$ cat config.mk
export PLATFORM = ihp-sg13g2
export DESIGN_NAME = mux_rr_arbiter_flat
export DESIGN_NICKNAME = d
export VERILOG_FILES = /design/src/rtl/mux_arb_pkg.sv /design/src/rtl/mux_rr_arbiter_if.sv /design/src/rtl/arb_burst_cnt.sv /design/src/rtl/mux_rr_arbiter.sv /design/src/flat_wrapper.sv
export SDC_FILE = /design/constraint.sdc
export NUM_CORES = 1
export LEC_CHECK = 0
export BUFFER_PORTS_ARGS = -buffer_cell sg13g2_buf_2
export CORE_AREA = 20 20 83 86
export CTS_BUF_LIST = sg13g2_buf_8
export DETAILED_ROUTE_END_ITERATION = 8
export DIE_AREA = 0 0 103 106
export PLACE_DENSITY = 0.64
export SLEW_MARGIN = 10
export SYNTH_ARGS = -nofsm -noshare
export SYNTH_HDL_FRONTEND = slang
export SYNTH_SLANG_ARGS = --single-unit
$ cat constraint.sdc
create_clock -name clk -period 1.4 [get_ports clk]
set_input_delay 0.28 -clock clk [delete_from_list [all_inputs] [get_ports clk]]
set_output_delay 0.28 -clock clk [all_outputs]
set_load 0.02 [all_outputs]
$ cat src/rtl/mux_arb_pkg.sv
// mux_arb_pkg: shared state encodings and widths for mux_rr_arbiter
package mux_arb_pkg;
    typedef enum logic [1:0] {
        ST_IDLE = 2'b00,
        ST_CH0  = 2'b01,
        ST_CH1  = 2'b10
    } state_e;
    localparam int BURST_CW = 3;
    localparam int STATS_W  = 16;
endpackage

$ cat src/rtl/mux_rr_arbiter_if.sv
// mux_rr_arbiter_if: FIFO-side and downstream signals of mux_rr_arbiter; MUX_ARB_STATS_EN adds grant/stall counters
interface mux_rr_arbiter_if import mux_arb_pkg::*; #(
    parameter int DATA_WIDTH = 8
);
    logic                  fifo_empty_0;
    logic                  fifo_empty_1;
    logic [DATA_WIDTH-1:0] data_in_0;
    logic [DATA_WIDTH-1:0] data_in_1;
    logic                  almost_full_out;
    logic                  pop_0;
    logic                  pop_1;
    logic [DATA_WIDTH-1:0] data_out;
    logic                  valid_out;
    logic                  active_ch;
`ifdef MUX_ARB_STATS_EN
    logic [STATS_W-1:0]    grant_cnt_0;
    logic [STATS_W-1:0]    grant_cnt_1;
    logic [STATS_W-1:0]    stall_cnt;
    modport slave (
        input  fifo_empty_0, fifo_empty_1, data_in_0, data_in_1, almost_full_out,
        output pop_0, pop_1, data_out, valid_out, active_ch, grant_cnt_0, grant_cnt_1, stall_cnt
    );
    modport master (
        output fifo_empty_0, fifo_empty_1, data_in_0, data_in_1, almost_full_out,
        input  pop_0, pop_1, data_out, valid_out, active_ch, grant_cnt_0, grant_cnt_1, stall_cnt
    );
`else
    modport slave (
        input  fifo_empty_0, fifo_empty_1, data_in_0, data_in_1, almost_full_out,
        output pop_0, pop_1, data_out, valid_out, active_ch
    );
    modport master (
        output fifo_empty_0, fifo_empty_1, data_in_0, data_in_1, almost_full_out,
        input  pop_0, pop_1, data_out, valid_out, active_ch
    );
`endif
endinterface

$ cat src/rtl/arb_burst_cnt.sv
// arb_burst_cnt: saturating burst counter with clear and enable, flags when the burst limit is reached
module arb_burst_cnt import mux_arb_pkg::*; #(
    parameter int LIMIT = 3
) (
    input  logic clk,
    input  logic reset_L,
    input  logic i_clr,
    input  logic i_en,
    output logic o_at_limit
);
    localparam logic [BURST_CW-1:0] L_LIMIT = BURST_CW'(LIMIT);
    logic [BURST_CW-1:0] r_cnt;
    assign o_at_limit = r_cnt == L_LIMIT;
    // count pops, saturating at the limit; clear takes priority over enable
    always_ff @(posedge clk or negedge reset_L) begin
        if (!reset_L)                    r_cnt <= '0;
        else if (i_clr)                  r_cnt <= '0;
        else if (i_en && !o_at_limit)    r_cnt <= r_cnt + 1'b1;
    end
endmodule

$ cat src/rtl/mux_rr_arbiter.sv
// mux_rr_arbiter: round-robin, burst-limited arbiter popping two FIFOs onto a registered output; MUX_ARB_STATS_EN adds grant/stall counters
module mux_rr_arbiter import mux_arb_pkg::*; #(
    parameter int DATA_WIDTH = 8,
    parameter int BURST_MAX  = 4
) (
    input logic             clk,
    input logic             reset_L,
    mux_rr_arbiter_if.slave bus
);
    state_e                r_state;
    state_e                w_next;
    state_e                w_other;
    logic                  r_last_ch;
    logic                  r_valid;
    logic                  r_active_ch;
    logic [DATA_WIDTH-1:0] r_data;
    logic                  w_in_ch;
    logic                  w_cur;
    logic                  w_own_empty;
    logic                  w_oth_empty;
    logic                  w_pop;
    logic                  w_at_limit;
    logic                  w_clr;

    assign w_in_ch     = r_state != ST_IDLE;
    assign w_cur       = r_state == ST_CH1;
    assign w_own_empty = w_cur ? bus.fifo_empty_1 : bus.fifo_empty_0;
    assign w_oth_empty = w_cur ? bus.fifo_empty_0 : bus.fifo_empty_1;
    assign w_other     = w_cur ? ST_CH0 : ST_CH1;
    assign w_pop       = w_in_ch && !w_own_empty && !bus.almost_full_out;
    assign bus.pop_0   = reset_L && w_pop && !w_cur;
    assign bus.pop_1   = reset_L && w_pop && w_cur;
    assign bus.data_out  = r_data;
    assign bus.valid_out = r_valid;
    assign bus.active_ch = r_active_ch;
    // any state change (or idling) restarts the burst count for the next grant
    assign w_clr = !w_in_ch || (w_next != r_state);

    arb_burst_cnt #(.LIMIT(BURST_MAX - 1)) u_burst (
        .clk        (clk),
        .reset_L    (reset_L),
        .i_clr      (w_clr),
        .i_en       (w_pop),
        .o_at_limit (w_at_limit)
    );

    // state register
    always_ff @(posedge clk or negedge reset_L) begin
        if (!reset_L) r_state <= ST_IDLE;
        else          r_state <= w_next;
    end

    // next state: fair pick from IDLE, then backpressure, burst limit, drain handling in priority order
    always_comb begin
        w_next = r_state;
        if (!w_in_ch) begin
            if (!bus.fifo_empty_0 && !bus.fifo_empty_1) w_next = r_last_ch ? ST_CH0 : ST_CH1;
            else if (!bus.fifo_empty_0)                 w_next = ST_CH0;
            else if (!bus.fifo_empty_1)                 w_next = ST_CH1;
        end
        else if (bus.almost_full_out)                   w_next = r_state;
        else if (w_pop && w_at_limit && !w_oth_empty)   w_next = w_other;
        else if (w_own_empty && !w_oth_empty)           w_next = w_other;
        else if (w_own_empty && w_oth_empty)            w_next = ST_IDLE;
    end

    // register the popped word with its channel; valid drops on any non-pop cycle
    always_ff @(posedge clk or negedge reset_L) begin
        if (!reset_L) begin
            r_data      <= '0;
            r_valid     <= 1'b0;
            r_active_ch <= 1'b0;
            r_last_ch   <= 1'b1;
        end
        else if (w_pop) begin
            r_data      <= w_cur ? bus.data_in_1 : bus.data_in_0;
            r_valid     <= 1'b1;
            r_active_ch <= w_cur;
            r_last_ch   <= w_cur;
        end
        else r_valid <= 1'b0;
    end

`ifdef MUX_ARB_STATS_EN
    logic [STATS_W-1:0] r_grant_0;
    logic [STATS_W-1:0] r_grant_1;
    logic [STATS_W-1:0] r_stall;
    assign bus.grant_cnt_0 = r_grant_0;
    assign bus.grant_cnt_1 = r_grant_1;
    assign bus.stall_cnt   = r_stall;
    // wrapping per-channel pop counts and backpressure cycles while granted
    always_ff @(posedge clk or negedge reset_L) begin
        if (!reset_L) begin
            r_grant_0 <= '0;
            r_grant_1 <= '0;
            r_stall   <= '0;
        end
        else begin
            if (w_pop && !w_cur)                 r_grant_0 <= r_grant_0 + 1'b1;
            if (w_pop && w_cur)                  r_grant_1 <= r_grant_1 + 1'b1;
            if (w_in_ch && bus.almost_full_out)  r_stall   <= r_stall + 1'b1;
        end
    end
`endif
endmodule
$ cat src/flat_wrapper.sv
// flat-port wrapper written by rule: the top's interface ports become plain ports
module mux_rr_arbiter_flat import mux_arb_pkg::*;
#(
    parameter int DATA_WIDTH = 8,
    parameter int BURST_MAX  = 4
)
  (clk, reset_L, bus_fifo_empty_0, bus_fifo_empty_1, bus_data_in_0, bus_data_in_1, bus_almost_full_out, bus_pop_0, bus_pop_1, bus_data_out, bus_valid_out, bus_active_ch);
  mux_rr_arbiter_if #(.DATA_WIDTH(DATA_WIDTH)) bus_i ();
  input logic clk;
  input logic reset_L;
  input wire logic [$bits(bus_i.fifo_empty_0)-1:0] bus_fifo_empty_0;
  input wire logic [$bits(bus_i.fifo_empty_1)-1:0] bus_fifo_empty_1;
  input wire logic [$bits(bus_i.data_in_0)-1:0] bus_data_in_0;
  input wire logic [$bits(bus_i.data_in_1)-1:0] bus_data_in_1;
  input wire logic [$bits(bus_i.almost_full_out)-1:0] bus_almost_full_out;
  output wire logic [$bits(bus_i.pop_0)-1:0] bus_pop_0;
  output wire logic [$bits(bus_i.pop_1)-1:0] bus_pop_1;
  output wire logic [$bits(bus_i.data_out)-1:0] bus_data_out;
  output wire logic [$bits(bus_i.valid_out)-1:0] bus_valid_out;
  output wire logic [$bits(bus_i.active_ch)-1:0] bus_active_ch;
  assign bus_i.fifo_empty_0 = bus_fifo_empty_0;
  assign bus_i.fifo_empty_1 = bus_fifo_empty_1;
  assign bus_i.data_in_0 = bus_data_in_0;
  assign bus_i.data_in_1 = bus_data_in_1;
  assign bus_i.almost_full_out = bus_almost_full_out;
  assign bus_pop_0 = bus_i.pop_0;
  assign bus_pop_1 = bus_i.pop_1;
  assign bus_data_out = bus_i.data_out;
  assign bus_valid_out = bus_i.valid_out;
  assign bus_active_ch = bus_i.active_ch;
  mux_rr_arbiter #(.DATA_WIDTH(DATA_WIDTH), .BURST_MAX(BURST_MAX)) u_core (.clk(clk), .reset_L(reset_L), .bus(bus_i));
endmodule
==> results of run 1 <==
-- cell usage in the layout (no fill, tap or decap) --
| cell type | n |
|---|---|
| a21oi_1 | 7 |
| o21ai_1 | 3 |
| a21o_1 | 2 |
| nor3_1 | 3 |
| inv_1 | 7 |
| nor2b_2 | 1 |
| nand3_1 | 1 |
| buf_2 | 32 |
| nand3b_1 | 1 |
| buf_1 | 7 |
| a22oi_1 | 2 |
| nor2_1 | 5 |
| buf_8 | 5 |
| nand2b_1 | 3 |
| nand2_1 | 5 |
| nor4_1 | 1 |
| and2_1 | 2 |
| nor2b_1 | 3 |
| or2_1 | 1 |
| a221oi_1 | 1 |
| mux2_1 | 18 |
| or4_1 | 1 |
| dfrbpq_1 | 16 |
-- state kept, by name (all words and copies together) (netlist names) --
signal and cells:
u_core.bus.data_out 8, u_core.u_burst.r_cnt 3, u_core.r_state 2, u_core.bus.active_ch 1, u_core.bus.valid_out 1, u_core.r_last_ch 1
-- where the power goes --
| part | switching (mW) | total [mW] | internal, mW |
|---|---|---|---|
| clock network | 0.121 | 0.382 | 0.262 |
| registers | 0.0671 | 0.948 | 0.881 |
| logic | 0.312 | 0.640 | 0.328 |
| total | 0.500 | 1.97 | 1.47 |
-- path summary, 6_finish.rpt --
| path | endpoint | slack [ps] | cells past startpoint |
|---|---|---|---|
| max | bus_pop_1 | 180 | 6 |
| min | u_core.u_burst.r_cnt[2]$_DFFE_PN0P_ | 260 | 2 |
| max reg2reg | u_core.u_burst.r_cnt[1]$_DFFE_PN0P_ | 270 | 6 |
| min reg2reg | u_core.u_burst.r_cnt[2]$_DFFE_PN0P_ | 260 | 2 |
| max in group asynchronous | u_core.r_state[1]$_DFF_PN0_ | 800 | 2 |
| min in group asynchronous | u_core.bus.data_out[5]$_DFFE_PN0P_ | 320 | 1 |
-- layer usage --
layer   track usage  vias up
Metal5            0        -
Metal4            0        0
Metal3       0.0622       11
Metal2        0.122      303
Metal1            -      394
-- logic make-up (layout without fill, tap and decap cells) --
| family | count (synthesis) | count (layout) | synth area share |
|---|---|---|---|
| AO/OA/AOI/OAI | 15 | 15 | 0.0954 |
| multiplexers | 18 | 18 | 0.205 |
| AND/OR/NAND/NOR | 27 | 27 | 0.151 |
| buffers and inverters | 11 | 51 | 0.0580 |
| flip-flops | 16 | 16 | 0.491 |
-- cell type report --
cell class / instances / share of cell area
Sequential cell: 16 / 0.392
Inverter: 7 / 0.0190
Clock buffer: 5 / 0.0589
Timing Repair Buffer: 39 / 0.170
Multi-Input combinational cell: 60 / 0.360
-- metrics by stage --
stage	utilization	instances	hold slack [ps]	cell area (sq um)
after floorplan	-	87	249	1600
after global placement	0.499	122	257	1880
after detailed placement	0.499	122	260	1880
after CTS	0.530	127	267	2000
after global routing	0.530	127	293	2000
final	0.530	127	264	2000
-- worst max-delay path, delay by kind of cell (launching register included) --
family | cells | cell delay, ps
simple gates | 3 | 310
flops | 1 | 190
buf+inv | 2 | 190
compound gates | 1 | 110
==> impl_results.md, run 1 <==
- Outcome: finished clean
- Mapped Nets: 108
- Avg Synthesized Cell Area: 18.4 sq um
- LEAKAGE: 120 nW
- Syn-to-layout area delta: 25.3%
- Seq/Total Area, Yosys: 0.491
- I/O pins: 33
- Final Max Tran Viols: 0
- WP data arrival: 940 ps
- Yosys cell types: 24
- Share of layout cells above drive strength 1: 0.299
- Full die area: 10900 sq um
- DRC: 0
- CTS Buf Count: 5
- Pwr/cell area: 985 nW/um^2
- Hold Startpoint: u_core.u_burst.r_cnt[2]$_DFFE_PN0P_
- Fmax: 823 MHz
- Detailed-router iteration count before antenna repair: 4
- RSZ-0062 raised after global routing: false
- Vias in the first global route: 766
- Final Total Pwr: 1.97 mW
- Routed Antenna Nets: 0
- Max Clock Skew: 3.01 ps
- Via count: 708
- Metal2 WL: 1.87 mm
- Routed WL: 3.16 mm
- Worst rel slew slack: 0.915
- Worst setup EP type: primary output
- WP data required: 1120 ps
- Crit-path max FO: 5
- Post-synth top cells: 18 x mux2_1, 16 x dfrbpq_1, 7 x a21oi_1, 7 x inv_1
- Final Critical Period: 1220 ps
- DR WL Metal4: 62 um
- Max-fanout violation count: 0
- Final worst path period share: 0.868
- CTS clk-pin slew, worst paths: 20 ps
- Core Area: 3770 sq um
- Multi-input gate area: 720 sq um
- Fill count: 230
- Most used DFF post-synth: dfrbpq_1
- Place WS: 151 ps
- Hpwl dp: 2.64 mm
- Metal3 WL post-DR: 1.23 mm
- Top cells by area, synth: dfrbpq_1 49%, mux2_1 20%, a21oi_1 4.0%
- Largest area contributor in the netlist: dfrbpq_1
- CTS tree: built
- RR Startpoint: u_core.r_state[1]$_DFF_PN0_
- Hold buffers post-CTS: 0
- Initial core utilization: 0.423
- Crit start category: flop
- Share of Yosys cell area claimed by the top area cell type: 0.491
- DR WL/cell: 24.9 um
- Grt total ovfl: 0
- Type of the worst min-delay path: flop to flop
- Initial antenna violation count: 0
- Port bufs: 32
- Clock Latency Late Sink: 140 ps
- Worst path max stage delay: 190 ps
- Critical-path cell list: nor2b_2 -> a22oi_1 -> inv_1 -> nand2_1 -> nor2_1 -> buf_2
- Max_cap viols: 0
- Worst setup margin: 185 ps
- Critical path class: flop to primary output
- Fin nets: 150
- Maximum number of pins on one net before global-route repair: 9
- Via/cell ratio: 5.57
- Global-route wire length before repair: 4.87 mm
- Worst path slowest cell: dfrbpq_1
- Gpl congestion: 0.507
- Post-CTS Setup Repair Bufs: 0
- Max Root-Sink Buffers: 2
- Die Span Y: 106 um
- Synth Instances: 87
- CTS root buffer: buf_8
- Peak supply drop: 10.2 mV
- Most numerous cell in the Yosys netlist: mux2_1
- Fin Setup TNS: 0 ps
- Flops & latches, synth: 16
- Clock Sinks: 16
- Die W: 103 um
- Tightest Pin Transition: 214 ps
- Post-synthesis cell area: 1600 sq um
- N_taps: 0
- Yosys warns: 1
- Register area: 784 sq um
- Fin. Hold Viols: 0
- DR iter-0 viols: 39
- Post-cts gate resize count: 0
- Highest layer used for signal routing: Metal4
- Inserted Diodes: 0
- Overall Global Routing Usage: 0.0437
- Crit path from: u_core.r_state[1]$_DFF_PN0_
- Num rows: 16
- H-tree depth: 2
- # setup viols final: 0
(Power assumes the default switching activity.)
==> run 2, diff against run 1 <==
- ABC_AREA: not set -> 1
- CORE_AREA: 20 20 83 86 -> not set
- CORE_MARGIN: not set -> 20
- CORE_UTILIZATION: not set -> 40
- DIE_AREA: 0 0 103 106 -> not set
- PLACE_DENSITY: 0.64 -> 0.63
==> run 2 against run 1 <==
Net effect: count of clock-buffer cells in the layout stayed put; critical path depth is 4 higher; sequential share of layout area decreased by 1.6 points; final area increased by 4.8%; via count increased by 18%; global-route usage is 0.54 points higher; routed wire length increased by 8.6%; register-to-register slack worse by 130 ps; combinational power grew 10%; critical path type unchanged; largest cell class unchanged; largest power group unchanged; highest routed layer unchanged.
==> impl_results.md, run 2 <==
- Max-fanout violation count: 0
- Critical path's top delay family: simple AND/OR/NAND/NOR gates
- N_taps: 0
- Die W: 103 um
- Multi-input gate area: 746 sq um
- Gpl congestion: 0.505
- Synth Instances: 110
- Maximum number of pins on one net before global-route repair: 9
- Metal2 usage: 0.145
- Max Clock Skew: 0.946 ps
- Most used DFF post-synth: dfrbpq_1
- Fin Setup TNS: 0 ps
- Main combinational cell family by area after synthesis: simple AND/OR/NAND/NOR gates
- Crit-path max FO: 7
- Max_cap viols: 0
- Avg Synthesized Cell Area: 14.6 sq um
- Worst path slowest cell: dfrbpq_2
- Metal3 GRT Util: 0.0628
- Crit path top cell by count: nand2_2
- Port bufs: 32
- Fin nets: 180
- Worst hold path depth: 1
- Peak supply drop: 6.92 mV
- WP data arrival: 1000 ps
- Routed WL: 3.43 mm
- Fmax: 783 MHz
- Overall Global Routing Usage: 0.0491
- Largest area contributor in the netlist: dfrbpq_1
- Initial antenna violation count: 0
- Share of layout cells above drive strength 1: 0.382
- Final Critical Period: 1280 ps
- CTS Buf Count: 5
- LEAKAGE: 117 nW
- Outcome: finished clean
- Global-route wire length before repair: 5.47 mm
- Max Root-Sink Buffers: 2
- Critical path class: flop to primary output
- DRC: 0
- Post-synthesis cell area: 1600 sq um
- Critical path buffers and inverters: 4
- Post-synth top cells: 32 x nand2_1, 16 x dfrbpq_1, 15 x nand3_1
- WP data required: 1120 ps
- Fin. Hold Viols: 0
- Worst rel slew slack: 0.916
- Hold Path End: u_core.bus.active_ch$_DFFE_PN0P_
- Compound-Gate Fraction of Synth Area: 0.0623
- Initial core utilization: 0.421
- Hpwl dp: 2.80 mm
- Routed Antenna Nets: 0
- Cells on worst reg2reg path: 14
- Most numerous cell in the Yosys netlist: nand2_1
- Inserted Diodes: 0
- DR iter-0 viols: 32
- Pwr/cell area: 970 nW/um^2
- Multiplexer share of the synthesized area: 0
- Fill count: 231
- Crit start category: flop
- Register area: 787 sq um
- Type of the worst min-delay path: flop to flop
- Via count: 837
- Top cells by area, synth: dfrbpq_1 49%, nand2_1 14%, nand3_1 8.5%
- Reg-to-reg slack, setup: 140 ps
- Worst path max stage delay: 200 ps
- GRT busiest layer: Metal2
- CTS clk-pin slew, worst paths: 20 ps
- Share of Yosys cell area claimed by the top area cell type: 0.489
- # setup viols final: 0
- Simple-gate portion of the synthesized area: 0.390
- RR Startpoint: u_core.r_state[0]$_DFF_PN0_
- Final Total Pwr: 2.04 mW
- Detailed-router iteration count before antenna repair: 4
- Die Span Y: 103 um
- Hold Startpoint: u_core.bus.active_ch$_DFFE_PN0P_
- Flops & latches, synth: 16
- Levels on crit path: 10
- CTS tree: built
- Yosys cell types: 20
- Grt total ovfl: 0
- Syn-to-layout area delta: 30.9%
- Full die area: 10700 sq um
- Vias in the first global route: 826
- Final worst path period share: 0.912
- Metal4 Use GR: 0
- Worst setup EP type: primary output
- Post-synthesis xor/xnor area fraction: 0.00906
- CTS root buffer: buf_8
- RSZ-0062 raised after global routing: false
- Max FFs per register: 8
- Seq/Total Area, Yosys: 0.489
- Tightest Pin Transition: 211 ps
- Yosys warns: 1
- WHS: 313 ps
- Num rows: 16
- DR WL/cell: 21.9 um
- Clock Sinks: 16
- Core Area: 3800 sq um
- Mapped Nets: 131
- R2R Path End: u_core.u_burst.r_cnt[0]$_DFFE_PN0P_
- Commonest non-fill, non-tap cells in the layout: 32 x nand2_1, 32 x buf_2, 15 x nand3_1, 14 x dfrbpq_1, 11 x buf_1
- Via/cell ratio: 5.33
- Critical-path cell list: inv_4 -> nand2_2 -> nand2_2 -> nand2_2 -> nor2b_2 -> inv_4 -> nor2_2 -> inv_1 -> nor2_1 -> buf_2
- I/O pins: 33
- H-tree depth: 2
- Clock Latency Late Sink: 140 ps
- Final Max Tran Viols: 0
run 2: area by class of cell:
type / count / area share
flip-flops and latches: 16 / 0.375
multi-input cells: 82 / 0.356
repair buffers: 43 / 0.176
clock buffers: 5 / 0.0562
inverters: 11 / 0.0363
run 2: per-layer routing:
metal   up-vias  routed length [um]  part of all wire
Metal5        -                   0                 0
Metal4        0                  88             0.026
Metal3       15                1250              0.36
Metal2      360                2100              0.61
Metal1      462                   -                 -
run 2: stage by stage:
step / cells / area (sq um) / worst slack [ps] / utilization
6_report: 157 / 2100 / 123 / 0.552
5_1_grt: 157 / 2100 / 8.99 / 0.552
4_1_cts: 154 / 2060 / 3.14 / 0.542
3_5_place_dp: 147 / 1930 / 122 / 0.507
3_3_place_gp: 147 / 1930 / 153 / 0.507
2_1_floorplan: 110 / 1600 / 149 / -
run 2: power by group:
part	switching, mW	total (mW)	internal (mW)
combinational	0.403	0.704	0.301
sequential	0.0684	0.946	0.878
clock	0.123	0.385	0.262
run 2: kinds of logic (layout without fill, tap and decap cells):
group	after synthesis	in the layout
xor gates and xnor gates	1	1
AOI/OAI and AO/OA	10	10
DFF	16	16
buffers and inverters	12	59
and+or+nand+nor	71	71
run 2: worst max-delay path by stage:
stage / startpoint / to / slack, ps
floorplan: u_core.r_state[1]$_DFF_PN0_ / bus_pop_1 / 150
global route: u_core.r_state[0]$_DFF_PN0_ / u_core.u_burst.r_cnt[1]$_DFFE_PN0P_ / 9
global placement: u_core.r_state[1]$_DFF_PN0_ / u_core.u_burst.r_cnt[1]$_DFFE_PN0P_ / 150
CTS: u_core.r_state[1]$_DFF_PN0_ / bus_pop_0 / 3
detailed placement: u_core.r_state[1]$_DFF_PN0_ / u_core.u_burst.r_cnt[0]$_DFFE_PN0P_ / 120
finish: u_core.r_state[0]$_DFF_PN0_ / bus_pop_0 / 120
run 2: repair_timing:
item | in CTS | in global routing
hold buffers | 0 | 0
endpoints found under the setup margin | 1 | 5
pin swaps | 0 | 0
setup buffers | 2 | 3
resized for setup | 0 | 5
